### src/rtl/watchdog_multichannel_if.sv
// Bus interface for watchdog_multichannel: monitored values, per-channel
// enables/clears and the alert vectors returned to the aggregator.
// Optional macro WATCHDOG_RUNTIME_TIMEOUT_EN adds the timeout_cycles signal.
interface watchdog_multichannel_if #(
  parameter int channel_count        = 4,
  parameter int bitwidth             = 8,
  parameter int value_change_timeout = 16
);
  localparam int TimeoutWidth = $clog2(value_change_timeout + 1);

  logic [channel_count*bitwidth-1:0] monitored_values;
  logic [channel_count-1:0]          channel_enable;
  logic [channel_count-1:0]          clear;
  logic [channel_count-1:0]          alert_value_changed;
  logic [channel_count-1:0]          alert_value_unchanged;
  logic                              alert_any;
`ifdef WATCHDOG_RUNTIME_TIMEOUT_EN
  logic [TimeoutWidth-1:0]           timeout_cycles;
`endif

  // Stimulus / controlling side.
  modport master (
    output monitored_values,
    output channel_enable,
    output clear,
    input  alert_value_changed,
    input  alert_value_unchanged,
    input  alert_any
`ifdef WATCHDOG_RUNTIME_TIMEOUT_EN
    ,
    output timeout_cycles
`endif
  );

  // Watchdog side.
  modport slave (
    input  monitored_values,
    input  channel_enable,
    input  clear,
    output alert_value_changed,
    output alert_value_unchanged,
    output alert_any
`ifdef WATCHDOG_RUNTIME_TIMEOUT_EN
    ,
    input  timeout_cycles
`endif
  );
endinterface

### src/rtl/watchdog_multichannel.sv
// Multi-channel watchdog: per channel, a sticky alert on any change of the
// sampled value and a sticky alert when the value stays unchanged for a
// timeout of consecutive primed edges. Channels are fully independent.
// Optional macro WATCHDOG_RUNTIME_TIMEOUT_EN: the timeout comes from the
// bus signal timeout_cycles (0 treated as 1) instead of the parameter.
module watchdog_multichannel #(
  parameter int channel_count                   = 4,
  parameter int bitwidth                        = 8,
  parameter int enable_alert_on_value_change    = 1,
  parameter int enable_alert_on_value_unchanged = 1,
  parameter int value_change_timeout            = 16
) (
  input  logic                   clock,
  input  logic                   reset,
  watchdog_multichannel_if.slave bus
);
  localparam int CW = $clog2(value_change_timeout + 1);
  localparam logic [CW-1:0] PARAM_LIMIT = CW'(value_change_timeout);
  localparam logic [CW-1:0] ONE         = CW'(1);
  localparam logic ENABLE_CHANGE    = (enable_alert_on_value_change != 0);
  localparam logic ENABLE_UNCHANGED = (enable_alert_on_value_unchanged != 0);

  logic [CW-1:0]            timeout_limit;
  logic [CW-1:0]            limit_minus_one;
  logic [channel_count-1:0] changed_vec;
  logic [channel_count-1:0] unchanged_vec;

`ifdef WATCHDOG_RUNTIME_TIMEOUT_EN
  // Runtime limit shared by all channels; zero would never time out, so it
  // behaves as one.
  assign timeout_limit = (bus.timeout_cycles == '0) ? ONE : bus.timeout_cycles;
`else
  assign timeout_limit = PARAM_LIMIT;
`endif

  // Setting the alert on "counter about to reach the limit" also covers a
  // runtime limit lowered below an in-flight count.
  assign limit_minus_one = timeout_limit - ONE;

  for (genvar gi = 0; gi < channel_count; gi++) begin : g_channel
    logic [bitwidth-1:0] sample;
    logic [bitwidth-1:0] reference_q, reference_d;
    logic                primed_q, primed_d;
    logic [CW-1:0]       counter_q, counter_d;
    logic                changed_q, changed_d;
    logic                unchanged_q, unchanged_d;
    logic                change;

    assign sample = bus.monitored_values[gi*bitwidth +: bitwidth];
    assign change = primed_q && (sample != reference_q);

    // Channel state register with asynchronous clear of everything.
    always_ff @(posedge clock or negedge reset) begin
      if (!reset) begin
        reference_q <= '0;
        primed_q    <= 1'b0;
        counter_q   <= '0;
        changed_q   <= 1'b0;
        unchanged_q <= 1'b0;
      end else begin
        reference_q <= reference_d;
        primed_q    <= primed_d;
        counter_q   <= counter_d;
        changed_q   <= changed_d;
        unchanged_q <= unchanged_d;
      end
    end

    // Next-state: priming, change detection, timeout counting, sticky alerts;
    // clear is applied last so it wins over a same-edge set.
    always_comb begin
      reference_d = sample;
      primed_d    = bus.channel_enable[gi];
      counter_d   = counter_q;
      changed_d   = changed_q;
      unchanged_d = unchanged_q;

      if (!bus.channel_enable[gi]) begin
        // Idle channel: no counting, alerts frozen, re-enable will re-prime.
        counter_d = '0;
      end else if (change || !primed_q) begin
        // Priming edge or a real change restarts the stability window.
        counter_d = '0;
        if (change && ENABLE_CHANGE) begin
          changed_d = 1'b1;
        end
      end else begin
        counter_d = (counter_q >= timeout_limit) ? timeout_limit : counter_q + ONE;
        if (ENABLE_UNCHANGED && (counter_q >= limit_minus_one)) begin
          unchanged_d = 1'b1;
        end
      end

      if (bus.clear[gi]) begin
        changed_d   = 1'b0;
        unchanged_d = 1'b0;
        counter_d   = '0;
      end
    end

    assign changed_vec[gi]   = changed_q;
    assign unchanged_vec[gi] = unchanged_q;
  end

  assign bus.alert_value_changed   = changed_vec;
  assign bus.alert_value_unchanged = unchanged_vec;
  assign bus.alert_any             = (|changed_vec) | (|unchanged_vec);
endmodule

### src/flat_wrapper.sv
// flat-port wrapper written by rule: the top's interface ports become plain ports
module watchdog_multichannel_flat 
#(
  parameter int channel_count                   = 4,
  parameter int bitwidth                        = 8,
  parameter int enable_alert_on_value_change    = 1,
  parameter int enable_alert_on_value_unchanged = 1,
  parameter int value_change_timeout            = 16
)
  (clock, reset, bus_monitored_values, bus_channel_enable, bus_clear, bus_alert_value_changed, bus_alert_value_unchanged, bus_alert_any);
  watchdog_multichannel_if #(.channel_count(channel_count), .bitwidth(bitwidth), .value_change_timeout(value_change_timeout)) bus_i ();
  input  logic clock;
  input  logic reset;
  input wire logic [$bits(bus_i.monitored_values)-1:0] bus_monitored_values;
  input wire logic [$bits(bus_i.channel_enable)-1:0] bus_channel_enable;
  input wire logic [$bits(bus_i.clear)-1:0] bus_clear;
  output wire logic [$bits(bus_i.alert_value_changed)-1:0] bus_alert_value_changed;
  output wire logic [$bits(bus_i.alert_value_unchanged)-1:0] bus_alert_value_unchanged;
  output wire logic [$bits(bus_i.alert_any)-1:0] bus_alert_any;
  assign bus_i.monitored_values = bus_monitored_values;
  assign bus_i.channel_enable = bus_channel_enable;
  assign bus_i.clear = bus_clear;
  assign bus_alert_value_changed = bus_i.alert_value_changed;
  assign bus_alert_value_unchanged = bus_i.alert_value_unchanged;
  assign bus_alert_any = bus_i.alert_any;
  watchdog_multichannel #(.channel_count(channel_count), .bitwidth(bitwidth), .enable_alert_on_value_change(enable_alert_on_value_change), .enable_alert_on_value_unchanged(enable_alert_on_value_unchanged), .value_change_timeout(value_change_timeout)) u_core (.clock(clock), .reset(reset), .bus(bus_i));
endmodule
### config.mk
export PLATFORM = ihp-sg13g2
export DESIGN_NAME = watchdog_multichannel_flat
export DESIGN_NICKNAME = d
export VERILOG_FILES = /design/src/rtl/watchdog_multichannel_if.sv /design/src/rtl/watchdog_multichannel.sv /design/src/flat_wrapper.sv
export SDC_FILE = /design/constraint.sdc
export NUM_CORES = 1
export LEC_CHECK = 0
export BUFFER_PORTS_ARGS = -buffer_cell sg13g2_buf_1
export CORE_MARGIN = 18
export CORE_UTILIZATION = 40
export DETAILED_ROUTE_END_ITERATION = 10
export GPL_TIMING_DRIVEN = 0
export PLACE_DENSITY = 0.67
export SYNTH_ARGS = -nofsm -noshare
export SYNTH_HDL_FRONTEND = slang
export SYNTH_SLANG_ARGS = --single-unit
### constraint.sdc
create_clock -name clock -period 1.57 [get_ports clock]
set_input_delay 0.157 -clock clock [delete_from_list [all_inputs] [get_ports clock]]
set_output_delay 0.157 -clock clock [all_outputs]
set_load 0.03 [all_outputs]
Word-level counts from Yosys, hierarchy flattened
Cells that the tools add are included.

Eq/ne operators: 8. Add/subtract/negate cells: 4. Reductions and logical operators: 38. Magnitude comparators: 8. Mux-type cells: 48. Bitwise gates (word level): 1.

Operators with widths (count): 5-bit two-way mux (16); 1-bit two-way mux (32); 8-bit inequality test (4); 2-bit nonzero test (16); 3-bit AND reduction (8); 5-bit by 1-bit adder with 5-bit output, second input constant (4); 5-bit by 4-bit greater-or-equal comparator with 1-bit output, second input constant (4); 5-bit greater-or-equal comparator, second input constant (4); 2-bit inequality test, second input constant (4); 4-bit OR reduction (2); 1-bit logical AND (4); 1-bit zero test (4); 1-bit logical OR (4); 1-bit bitwise OR (1).

Flip-flop bits (word level): 64. Logic and storage cells: 127.

Logic depth before layout (Yosys ltp)
Gate-level depths: netlist (run 1).

Word-level depth: 6. Mapped depth: 4. Depth with buffers taken out: 4.

Worst setup path after synthesis (run 1)
No wires, ideal clock.

Path kind: register -> register. Start: register u_core.g_channel[1].reference_q[3]. End: register u_core.g_channel[1].counter_q[3]. Library setup time: 0.143 ns. Period minus slack after synthesis: 0.835 ns. Arrival time: 0.692 ns. Buffers on the path: 0. Setup slack: 0.735 ns. Stages on the path, launching flop included: 5. Cell sequence: dfrbpq_1 -> xor2_1 -> nor4_1 -> nand2_2 -> nor4_1.

Cells in the longest elaborated chain, start to end: 6.

Ends and longest elaborated chain: from (decl) (line watchdog_multichannel.sv:42) `logic [bitwidth-1:0] reference_q, reference_d;`; from (signal assigned) (line watchdog_multichannel.sv:61) `reference_q <= reference_d;`; 8-bit inequality test (line watchdog_multichannel.sv:50) `assign change = primed_q && (sample != reference_q);`; 1-bit logical AND (line watchdog_multichannel.sv:50); 1-bit logical OR (line watchdog_multichannel.sv:81) `end else if (change || !primed_q) begin`; 5-bit two-way mux (line watchdog_multichannel.sv:81); 5-bit two-way mux (line watchdog_multichannel.sv:78) `if (!bus.channel_enable[gi]) begin`; 5-bit two-way mux (line watchdog_multichannel.sv:94) `if (bus.clear[gi]) begin`; via u_core.g_channel[1].counter_d[3] (line watchdog_multichannel.sv:44) `logic [CW-1:0] counter_q, counter_d;`; to (signal assigned) (line watchdog_multichannel.sv:63) `counter_q <= counter_d;`; to (decl) (line watchdog_multichannel.sv:44).

The timed path passes the listed nets, and every way through them passes these cells. A chain may end at the register's enable or synchronous reset.

Worst setup path in the final report (run 1)
Start: input bus_monitored_values[28]. End: register u_core.g_channel[3].counter_q[1].

Cells in the longest elaborated chain, start to end: 6.

Ends and longest elaborated chain: from (decl) (line flat_wrapper.sv:14) `input wire logic [$bits(bus_i.monitored_values)-1:0] bus_monitored_values;`; 8-bit inequality test (line watchdog_multichannel.sv:50); 1-bit logical AND (line watchdog_multichannel.sv:50); 1-bit logical OR (line watchdog_multichannel.sv:81); 5-bit two-way mux (line watchdog_multichannel.sv:81); 5-bit two-way mux (line watchdog_multichannel.sv:78); 5-bit two-way mux (line watchdog_multichannel.sv:94); via u_core.g_channel[3].counter_d[1] (line watchdog_multichannel.sv:44); to (signal assigned) (line watchdog_multichannel.sv:63); to (decl) (line watchdog_multichannel.sv:44).

The timed path passes the listed nets, and every way through them passes these cells.

==> summary.md, run 1 <==
| Metric | Value |
|---|---|
| Critical-path top delay cell | sg13g2_dlygate4sd3_1 |
| Site Rows | 28 |
| Critical path buffer and inverter count | 2 |
| Mapped Area | 4580 um2 |
| Critical Path End Type | flop |
| Final-report hold violation count | 0 |
| Detailed-route via count | 1,690 |
| Placed wire-length estimate | about 5200 um |
| Fin. max-slew vios | 0 |
| Synth top area share | between 60% and 70% |
| Largest voltage drop on the vdd net | ~5400 uV |
| Global placement routability congestion | a little under 0.5 |
| Highest-count cells in the layout ignoring fill and taps | 68 x sg13g2_buf_1, 64 x sg13g2_dfrbpq_1, 36 x sg13g2_xor2_1, 36 x sg13g2_dlygate4sd3_1, 26 x sg13g2_nor4_1 |
| Starting DRT DRC Count | 75 |
| Core ar. | approximately 11,000 um2 |
| Most frequent CP cell | sg13g2_nor4_1 |
| I/O pin count | 51 |
| Initial antenna violation count | 0 |
| Detailed-route wire length per cell | between 20 and 25 um |
| Setup repair bufs after CTS | 0 |
| Register area share after synthesis | 68.5% |
| Overall die area | 20,400 um2 |
| Cell variety after synth | 15 |
| Post-detailed-route DRC marker count | 0 |
| Number of levels in the clock H-tree | 4 |
| Run status | finished with violations |
| Worst-skew pair later-pin latency | 0.33 ns |
| Antenna diodes | 0 |
| Period utilisation layout | 72.0% |
| Warnings, synthesis | 1 |
| Placed standard-cell area | around 5000 um2 |
| Arrival time at the worst endpoint | ~1.3 ns |
| Setup total negative slack | 0 ns |
| Worst-case clock skew | 0.00389 ns |
| Vert. Die Dim | 143 um |
| Tap Cells | 0 |
| Worst slew margin | between 90% and 100% |
| Initial core utilization | between 40% and 50% |
| Worst path required time | 1.74 ns |
| Global-route wire length before repair | 11,500 um |
| Overall Global Routing Usage | roughly 5.2% |
| Crit path launch type | primary input |
| Overall overflow remaining after global route | 0 |
| Largest cells by area after synthesis | sg13g2_dfrbpq_1 68%, sg13g2_xor2_1 11%, sg13g2_nor4_1 6.2% |
| Largest net degree at the start of global routing | 17 |
| Commonest non-fill, non-tap cell in the layout | sg13g2_buf_1 |
| Final std cell area, no fill | 5990 um2 |
| Count of buffers from port buffering | 50 |
| Pins over their fanout limit | 1 |
| Die outline width | between 100 and 150 um |
| RSZ-0062 raised after global routing | no |
| Area growth from synthesis to layout | 30.9% |
| Longest Clk Path Bufs | 2 |
| Cell chain of the critical path | dlygate4sd3_1, buf_1, xor2_1, nor4_1, nand2_2, nor4_1 |
| Mean Syn Cell Area | 23.5 um2 |
| Library cell with the largest summed area after synthesis | sg13g2_dfrbpq_1 |
| TritonCTS buffer count | 17 |
| Transition time at the pin with the least slew margin | 0.238 ns |
| Highest achievable clock rate | between 0.8 and 0.9 GHz |
| Total number of clock tree sinks | 64 |
| Post-layout minimum cycle time | 1.13 ns |
| Total power after layout | 3.63 mW |
| Gate count after technology mapping | 195 |
| Clk Tree Root Cell | sg13g2_buf_4 |
| Max-capacitance violation count | 0 |
| #FFs+latches synth | 64 |
| Maximum single-stage delay on the critical path | ~0.36 ns |
| Critical path's top delay family | simple AND/OR/NAND/NOR gates |
| 1st-pass router iterations | 4 |
| Violations in the final reports | max-fanout violations |
| Power per cell area | 606 nW/um2 |
| Ratio of routed vias to standard cells | 5.49 |
| Category of the critical setup timing path | in -> reg |
| Standby leakage power | around 370 nW |
| TritonCTS clock tree | done |
| Post-layout util | 53.2% |
| Total number of nets in the final design | 352 |
| Clk slew on worst S/H paths | around 0.030 ns |
| Vias in the first global route | 1,846 |
| Number of setup violations in the final report | 0 |
| Final Routed Wirelength | 7110 um |
| Worst min path class | in -> reg |
| Share of cells above drive strength 1 | a little under 7% |
| Final ANT Viol Nets | 0 |
| Net count after synthesis | 237 |
| Maximum fanout along the worst path | 7 |
## worst register-to-register path: cells and delay by family (launching register included)
kind	cells	stage delay, ns
XOR/XNOR	1	0.09
flip-flops	1	0.18
AND/OR/NAND/NOR	3	0.59
## where the power goes
group / internal (mW) / switching [mW]
clock: 0.765 / 0.427
combinational: 0.113 / 0.0838
sequential: 2.23 / 0.0151
## what timing repair did
| action | 4_1_cts | 5_1_grt |
|---|---|---|
| hold buffers | 36 | 0 |
| setup endpoints to repair | 0 | 0 |
| endpoints found under the hold margin | 36 | 0 |
| resized for setup | 0 | 0 |
## final timing paths
check | from | to | slack [ns] | cells after the start
worst max-delay path | bus_monitored_values[28] | u_core.g_channel[3].counter_q[1] | 0.44 | 6
worst min-delay path | bus_clear[3] | u_core.g_channel[3].changed_q | 0.04 | 3
worst max register to register | u_core.g_channel[3].reference_q[4] | u_core.g_channel[3].counter_q[1] | 0.54 | 4
worst min register to register | u_core.g_channel[2].unchanged_q | u_core.g_channel[2].unchanged_q | 0.30 | 2
max in group asynchronous | reset | u_core.g_channel[0].counter_q[1] | 0.83 | 4
min in group asynchronous | reset | u_core.g_channel[1].unchanged_q | 0.17 | 2
## per-stage QoR
stage          instances  hold slack, ns  worst slack (ns)
6_report             308          0.0409             0.439
2_1_floorplan        195           0.189             0.735
3_5_place_dp         255           0.260             0.472
4_1_cts              308          0.0325             0.462
5_1_grt              308          0.0120             0.349
3_3_place_gp         245           0.258            -0.375
## kinds of logic (layout without fill, tap and decap cells)
family	count (synthesis)	count (layout)	share of synthesized area [%]
XOR/XNOR	44	44	13.9
AND/OR/NAND/NOR	59	59	12.7
flip-flops	64	64	68.5
AO/OA/AOI/OAI	12	12	2.69
buffers and inverters	16	129	2.22
## layer usage
metal	up-vias	wire, um	global-route usage, %
Metal2	743	3980	13.4
Metal4	0	58	0
Metal1	934	-	-
Metal3	13	3070	8.15
Metal5	-	0	0
## Yosys cell counts (all sizes together)
cell / number
dfrbpq: 64
xor2: 36
nor4: 26
nand2: 9
buf: 8
inv: 8
nor2: 8
o21ai: 8
xnor2: 8
a21o: 4
nand2b: 4
nand3: 4
nand3b: 4
nor2b: 4
## state kept, by name, summed over array words and instances, names as in the netlist
register and count:
u_core.g_channel.reference_q 32, u_core.g_channel.changed_q 4, u_core.g_channel.primed_q 4, u_core.g_channel.unchanged_q 4
u_core.g_channel.counter_q 20
## area by class of cell
type | instances | area, um2
Sequential cell | 64 | 3140
Buffer | 8 | 58.1
Inverter | 8 | 43.5
Multi-Input combinational cell | 115 | 1340
Clock buffer | 17 | 392
Timing Repair Buffer | 96 | 1020
Fill cell | 598 | 5280
(Power assumes the default switching activity.)
==> run 2, diff against run 1 <==
Settings changed: PLACE_DENSITY 0.67 to 0.7.
Clock period 1.57 ns to 0.99 ns, I/O delays scaled along.
==> run 2 against run 1 <==
- combinational power increased by 81%
- sequential share of layout area decreased by 2.1 points
- power increased by 60%
- flip-flop and latch count unchanged
- global-route usage increased by 0.36 points
- the flow still finishes with violations (max-fanout violations)
- final area increased by 4.5%
- die area unchanged
- non-clock buffer count increased by 10
- register-to-register slack got worse by 0.49 ns
- first-iteration DRC count increased by 6.7%
- core utilization increased by 2.4 points
- clock power increased by 59%
==> summary.md, run 2 (synthesis gave the netlist of run 1 again) <==
| Metric | Value |
|---|---|
| Fin. max-slew vios | 0 (unchanged) |
| Power share of the sequential group | 61.3% (was 61.8%) |
| Pint | 4.95 mW (was 3.11 mW) |
| Initial antenna violation count | 0 (unchanged) |
| Largest voltage drop on the vdd net | 7550 uV (was 5400 uV) |
| Period utilisation layout | between 90% and 100% |
| Highest achievable clock rate | 1.03 GHz |
| Share of cells above drive strength 1 | 12.9% (was 6.82%) |
| Number of setup violations in the final report | 0 (unchanged) |
| Ratio of routed vias to standard cells | 5.47 (was 5.49) |
| Antenna diodes | 0 (unchanged) |
| Worst-case clock skew | 0.00201 ns (was 0.00389 ns) |
| I/O pin count | 51 (unchanged) |
| Number of filler instances in the final layout | 582 (was 598) |
| Global placement routability congestion | 0.484 (was 0.483) |
| Core ar. | 11,300 um2 (unchanged) |
| Flip-flop and latch area | 3140 um2 (about the same) |
| Number of flip-flops in the largest register | 32 (unchanged) |
| Site Rows | 28 (unchanged) |
| Final ANT Viol Nets | 0 (unchanged) |
| Pins over their fanout limit | 1 (unchanged) |
| Total power after layout | 5.81 mW (was 3.63 mW) |
| TritonCTS buffer count | 17 (unchanged) |
| Initial core utilization | 40.6% (unchanged) |
| Longest Clk Path Bufs | 2 (unchanged) |
| Detailed-route via count | 1,741 (was 1,690) |
| Placed wire-length estimate | 5340 um (was 5160 um) |
| Reg2Reg Setup Slack | 0.05 ns (was 0.54 ns) |
| Clk Tree Root Cell | sg13g2_buf_4 (unchanged) |
| Area growth from synthesis to layout | 36.8% (was 30.9%) |
| Cells on worst reg2reg path | 5 (was 4) |
| TritonCTS clock tree | done (unchanged) |
| Post-placement worst setup slack | -0.126 ns (was 0.472 ns) |
| Global-route wire length before repair | 12,100 um (was 11,500 um) |
| Violations in the final reports | max-fanout violations (unchanged) |
| Clock power frac | 32.6% (was 32.8%) |
| Worst-skew pair later-pin latency | 0.33 ns (about the same) |
| Crit path launch type | flop (was primary input) |
| Count of buffers from port buffering | 50 (unchanged) |
| Beginning of the worst register-to-register path | u_core.g_channel[0].reference_q[4] (was u_core.g_channel[3].reference_q[4]) |
| Starting DRT DRC Count | 80 (was 75) |
| Total number of nets in the final design | 362 (was 352) |
| Final Routed Wirelength | 7710 um (was 7110 um) |
| Total number of clock tree sinks | 64 (unchanged) |
| Category of the critical setup timing path | reg -> out (was in -> reg) |
| Largest registers in the final layout | u_core.g_channel.reference_q x32, u_core.g_channel.counter_q x20 (unchanged) |
| Area taken by multi-input logic gates | 1480 um2 (was 1340 um2) |
| Critical Path End Type | output pin (was flop) |
| Overall die area | 20,400 um2 (unchanged) |
| Highest-count cells in the layout ignoring fill and taps | 71 x sg13g2_buf_1, 60 x sg13g2_dfrbpq_1, 40 x sg13g2_dlygate4sd3_1 (was 68 x sg13g2_buf_1, 64 x sg13g2_dfrbpq_1, 36 x sg13g2_xor2_1, 36 x sg13g2_dlygate4sd3_1, 26 x sg13g2_nor4_1) |
| Standby leakage power | 360 nW (was 375 nW) |
| Proportion of power drawn by combinational gates | 6.1% (was 5.4%) |
| Source of the critical timing path | u_core.g_channel[2].unchanged_q (was bus_monitored_values[28]) |
| Worst min path class | in -> reg (unchanged) |
| Post-layout minimum cycle time | roughly 0.97 ns |
| Overall Global Routing Usage | 5.60% (was 5.24%) |
| Tap Cells | 0 (unchanged) |
| Worst path required time | 0.89 ns (was 1.74 ns) |
| Power per cell area | 927 nW/um2 (was 606 nW/um2) |
| Transition time at the pin with the least slew margin | 0.255 ns (was 0.238 ns) |
| Die outline width | 143 um (unchanged) |
| Final-report hold violation count | 0 (unchanged) |
| Max-capacitance violation count | 0 (unchanged) |
| Post-detailed-route DRC marker count | 0 (unchanged) |
| 1st-pass router iterations | 4 (unchanged) |
| Largest register by flop count | u_core.g_channel.reference_q (unchanged) |
| Switching component of the power | 857 uW (was 526 uW) |
| Post-layout util | 55.6% (was 53.2%) |
| Commonest non-fill, non-tap cell in the layout | sg13g2_buf_1 (unchanged) |
| RSZ-0062 raised after global routing | yes (was no) |
| Detailed-route wire length per cell | 24.3 um (was 23.1 um) |
| Vert. Die Dim | 143 um (unchanged) |
| Final hold slack | 0.130 ns (was 0.0409 ns) |
| Worst path setup slack after routing | 0.0209 ns (was 0.439 ns) |
| Arrival time at the worst endpoint | 0.87 ns (was 1.30 ns) |
| Largest net degree at the start of global routing | 17 (unchanged) |
| Maximum fanout along the worst path | 3 (was 7) |
| Capture point of the critical path | bus_alert_any (was u_core.g_channel[3].counter_q[1]) |
| Run status | finished with violations (unchanged) |
| R2r endpoint | u_core.g_channel[0].unchanged_q (was u_core.g_channel[3].counter_q[1]) |
| Number of levels in the clock H-tree | 4 (unchanged) |
| Worst slew margin | 89.8% (was 90.5%) |
| Switching power as a share of total power | 14.8% (was 14.5%) |
| Vias in the first global route | 1,963 (was 1,846) |
| Clk slew on worst S/H paths | 0.03 ns (about the same) |
| Overall overflow remaining after global route | 0 (unchanged) |
[run 2: changes by cell type in the layout (fill, tap and decap cells not counted), moves of 2 or more]
cell | previous run | this run
sg13g2_nor4_1 | 26 | 14
sg13g2_buf_2 | 0 | 2
sg13g2_nor4_2 | 0 | 12
sg13g2_dfrbpq_2 | 0 | 4
sg13g2_dfrbpq_1 | 64 | 60
sg13g2_dlygate4sd3_1 | 36 | 40
sg13g2_buf_1 | 68 | 71
[run 2: metal layers]
metal   vias to the layer above  wire (um)  global-route usage (%)
Metal1                      961          -                       -
Metal2                      774       4570                    14.4
Metal3                        6       3120                    8.64
Metal4                        0         22                       0
Metal5                        -          0                       0
[run 2: power groups by stage]
stage | registers (mW) | logic [mW] | clock network, mW
4_1_cts | 3.56 | 0.339 | 1.94
3_5_place_dp | 3.59 | 0.232 | 0
5_1_grt | 3.56 | 0.389 | 2.05
6_report | 3.56 | 0.357 | 1.89
3_3_place_gp | 3.60 | 0.216 | 0
2_1_floorplan | 3.58 | 0.113 | 0
[run 2: timing repair]
item / CTS / global route
resized for setup: 6 / 13
endpoints found under the hold margin: 42 / 0
hold buffers: 40 / 0
pin swaps: 2 / 7
endpoints found under the setup margin: 2 / 20
setup buffers: 1 / 4
cloned: 0 / 0
[run 2: cell type report]
type / instances / area share [%]
Buffer: 8 / 0.927
Clock buffer: 17 / 6.26
Inverter: 8 / 0.695
Multi-Input combinational cell: 115 / 23.6
Sequential cell: 64 / 50.2
Timing Repair Buffer: 106 / 18.4
[run 2: critical path, cell delays in order (launching register included)]
cell and delay, ns:
sg13g2_dfrbpq_2 0.19, sg13g2_nor4_2 0.16, sg13g2_nand2_2 0.09, sg13g2_buf_8 0.09
[run 2: how the worst min path moves through the flow]
stage	startpoint	endpoint	cells after the start
3_5_place_dp	bus_channel_enable[3]	u_core.g_channel[3].primed_q	1
3_3_place_gp	bus_channel_enable[3]	u_core.g_channel[3].primed_q	1
5_1_grt	bus_monitored_values[21]	u_core.g_channel[2].counter_q[2]	5
6_report	bus_monitored_values[22]	u_core.g_channel[2].counter_q[1]	5
4_1_cts	bus_monitored_values[19]	u_core.g_channel[2].counter_q[1]	5
2_1_floorplan	bus_channel_enable[0]	u_core.g_channel[0].primed_q	0
[run 2: stage by stage]
step / setup TNS, ns / std cells / cell area (um2)
after floorplan: 0 / 195 / 4580
after global placement: -55.12 / 245 / 4940
after detailed placement: -2.01 / 256 / 5020
after CTS: -0.00234 / 314 / 6120
after global routing: -0.0995 / 318 / 6270
final: 0 / 318 / 6270
==> run 3, diff against run 2 <==
Settings changed: BUFFER_PORTS_ARGS -buffer_cell sg13g2_buf_1 to unset, CORE_UTILIZATION 40 to 37, DONT_BUFFER_PORTS set to 1, PLACE_DENSITY 0.7 to 0.61.
==> run 3 against run 2 <==
- the run ends with negative hold slack, max-fanout violations unresolved
- clock power is essentially flat
- global-route usage decreased by 0.76 points
- final area is 7.1% lower
- via count decreased by 10%
- power shrank 1.9%
- worst hold slack worse by 0.26 ns
- setup slack improved by 0.033 ns
- clock skew is 0.0021 ns higher
- cell count fell by 18%
- sequential power hardly changed
- first-iteration DRC count down 29%
- largest cell class unchanged
==> summary.md, run 3 (synthesis gave the netlist of run 1 again) <==
| Metric | Value |
|---|---|
| Die outline width | 147 um (was 143 um) |
| Peak-usage layer in the global routing report | Metal2 (unchanged) |
| Vert. Die Dim | 147 um (was 143 um) |
| Worst-case clock skew | 0.00412 ns (was 0.00201 ns) |
| Critical path buffer and inverter count | 1 (unchanged) |
| Violations in the final reports | negative hold slack, max-fanout violations (was max-fanout violations) |
| I/O pin count | 51 (unchanged) |
| Cells after DPL | 195 (was 256) |
| Vias in the first global route | 1,778 (was 1,963) |
| Final Routed Wirelength | 7100 um (was 7710 um) |
| Number of flip-flops in the largest register | 32 (unchanged) |
| 1st-pass router iterations | 4 (unchanged) |
| Beginning of the worst register-to-register path | u_core.g_channel[0].reference_q[2] (was u_core.g_channel[0].reference_q[4]) |
| Arrival time at the worst endpoint | 1.15 ns (was 0.87 ns) |
| Capture point of the critical path | u_core.g_channel[0].changed_q (was bus_alert_any) |
| Total number of nets in the final design | 304 (was 362) |
| Largest register by flop count | u_core.g_channel.reference_q (unchanged) |
| Standby leakage power | 442 nW (was 360 nW) |
| Antenna diodes | 0 (unchanged) |
| Final ANT Viol Nets | 0 (unchanged) |
| Period utilisation layout | 94.5% (was 97.9%) |
| Crit. path cell count | 5 (was 3) |
| Ratio of routed vias to standard cells | 6.01 (was 5.47) |
| Site Rows | 29 (was 28) |
| Tap Cells | 0 (unchanged) |
| Flip-flop and latch area | 3140 um2 (about the same) |
| Overall die area | 21,700 um2 (was 20,400 um2) |
| Category of the critical setup timing path | reg -> reg (was reg -> out) |
| Worst-skew pair later-pin latency | 0.33 ns (about the same) |
| GR Layer Usage Metal4 | 0.0214% (was 0%) |
| Maximum single-stage delay on the critical path | 0.19 ns (about the same) |
| Overall overflow remaining after global route | 0 (unchanged) |
| Final std cell area, no fill | 5820 um2 (was 6270 um2) |
| Number of levels in the clock H-tree | 4 (unchanged) |
| Hold bufs inserted after CTS | 40 (unchanged) |
| Post-placement worst setup slack | -0.0218 ns (was -0.126 ns) |
| Final hold slack | -0.126 ns (was 0.130 ns) |
| Detailed-route via count | 1,562 (was 1,741) |
| Initial antenna violation count | 0 (unchanged) |
| R2r endpoint | u_core.g_channel[0].changed_q (was u_core.g_channel[0].unchanged_q) |
| Fin. max-slew vios | 0 (unchanged) |
| Starting DRT DRC Count | 57 (was 80) |
| Maximum fanout along the worst path | 5 (was 3) |
| Detailed-route wire length per cell | 27.3 um (was 24.3 um) |
| Total power after layout | 5.70 mW (was 5.81 mW) |
| Run status | finished with violations (unchanged) |
| Total number of clock tree sinks | 64 (unchanged) |
| Largest net degree at the start of global routing | 65 (was 17) |
| Metal2 capacity usage during global routing | 11.7% (was 14.4%) |
| Clk slew on worst S/H paths | 0.03 ns (about the same) |
| Critical path's top delay family | simple AND/OR/NAND/NOR gates (unchanged) |
| TritonCTS buffer count | 17 (unchanged) |
| Post-layout minimum cycle time | 0.936 ns (was 0.969 ns) |
| Worst min path class | in -> async (was in -> reg) |
| Global-route wire length before repair | 11,300 um (was 12,100 um) |
| Cells on worst reg2reg path | 5 (unchanged) |
| Worst slew margin | 90.4% (was 89.8%) |
| Crit path launch type | flop (unchanged) |
| Transition time at the pin with the least slew margin | 0.241 ns (was 0.255 ns) |
| Highest achievable clock rate | 1.07 GHz (was 1.03 GHz) |
| Global Route Metal3 Usage | 8.02% (was 8.64%) |
| Pins over their fanout limit | 1 (unchanged) |
| Core ar. | 12,200 um2 (was 11,300 um2) |
| RSZ-0062 raised after global routing | yes (unchanged) |
| Cell chain of the critical path | xor2_1, nor4_1, nand2_2, buf_1, a21o_1 (was nor4_2, nand2_2, buf_8) |
| Post-route non-filler standard cell count | 260 (was 318) |
| Commonest non-fill, non-tap cell in the layout | sg13g2_dfrbpq_1 (was sg13g2_buf_1) |
| Power per cell area | 978 nW/um2 (was 927 nW/um2) |
| Area taken by multi-input logic gates | 1470 um2 (was 1480 um2) |
| TritonCTS clock tree | done (unchanged) |
| Max-capacitance violation count | 0 (unchanged) |
| Highest-count cells in the layout ignoring fill and taps | 59 x sg13g2_dfrbpq_1, 40 x sg13g2_dlygate4sd3_1, 36 x sg13g2_xor2_1 (was 71 x sg13g2_buf_1, 60 x sg13g2_dfrbpq_1, 40 x sg13g2_dlygate4sd3_1) |
| Area growth from synthesis to layout | 27.1% (was 36.8%) |
| Largest voltage drop on the vdd net | 8040 uV (was 7550 uV) |
| Number of setup violations in the final report | 0 (unchanged) |
| Setup total negative slack | 0 ns (unchanged) |
| Largest registers in the final layout | u_core.g_channel.reference_q x32, u_core.g_channel.counter_q x20 (unchanged) |
| Worst path setup slack after routing | 0.0543 ns (was 0.0209 ns) |
| Share of cells above drive strength 1 | 15.0% (was 12.9%) |
| Reg2Reg Setup Slack | 0.05 ns (about the same) |
| Worst path required time | 1.20 ns (was 0.89 ns) |
| Post-layout util | 47.9% (was 55.6%) |
| Count of buffers from port buffering | 0 (was 50) |
| Post-detailed-route DRC marker count | 0 (unchanged) |
| Placed standard-cell area | 4580 um2 (was 5020 um2) |
| Placed wire-length estimate | 4460 um (was 5340 um) |
| Longest Clk Path Bufs | 2 (unchanged) |
| Overall Global Routing Usage | 4.84% (was 5.60%) |
| Initial core utilization | 37.7% (was 40.6%) |
| Critical-path top delay cell | sg13g2_nor4_1 (was sg13g2_dfrbpq_2) |
| Source of the critical timing path | u_core.g_channel[0].reference_q[2] (was u_core.g_channel[2].unchanged_q) |
| Final-report hold violation count | 64 (was 0) |
| Global placement routability congestion | 0.484 (about the same) |
| Critical Path End Type | flop (was output pin) |
| Number of filler instances in the final layout | 650 (was 582) |
| Clk Tree Root Cell | sg13g2_buf_4 (unchanged) |
## run 3: layer usage
layer	share of wire, %	wire (um)	vias up
Metal3	45	3170	10
Metal4	0.56	40	0
Metal2	55	3890	710
Metal1	-	-	842
Metal5	0	0	-
## run 3: final cells by class
class / count / area share [%]
plain buffers: 8 / 0.997
clock buffers: 17 / 6.73
inverters: 8 / 0.748
multi-input cells: 115 / 25.2
flip-flops and latches: 64 / 54.0
repair buffers: 48 / 12.3
## run 3: repair_timing
| action | CTS | global route |
|---|---|---|
| setup buffers | 1 | 7 |
| setup endpoints to repair | 5 | 15 |
| endpoints found under the hold margin | 124 | 64 |
| pin swaps | 2 | 8 |
| resized for setup | 4 | 13 |
## run 3: worst min-delay path by stage
stage                          start                            end  depth (start not counted)
3_5_place_dp   bus_channel_enable[2]   u_core.g_channel[2].primed_q                          0
5_1_grt                        reset  u_core.g_channel[2].changed_q                          0
4_1_cts                        reset  u_core.g_channel[2].changed_q                          0
2_1_floorplan  bus_channel_enable[0]   u_core.g_channel[0].primed_q                          0
3_3_place_gp   bus_channel_enable[2]   u_core.g_channel[2].primed_q                          0
6_report                       reset  u_core.g_channel[2].changed_q                          0
## run 3: worst register-to-register path: stages (launching register included)
cell	delay (ns)
sg13g2_dfrbpq_1	0.17
sg13g2_xor2_1	0.09
sg13g2_nor4_1	0.19
sg13g2_nand2_2	0.14
sg13g2_buf_1	0.12
sg13g2_a21o_1	0.11
## run 3: power breakdown
group / internal [mW] / switching, mW
Sequential: 3.54 / 0.0245
Combinational: 0.159 / 0.0853
Clock: 1.21 / 0.678
Total: 4.91 / 0.788
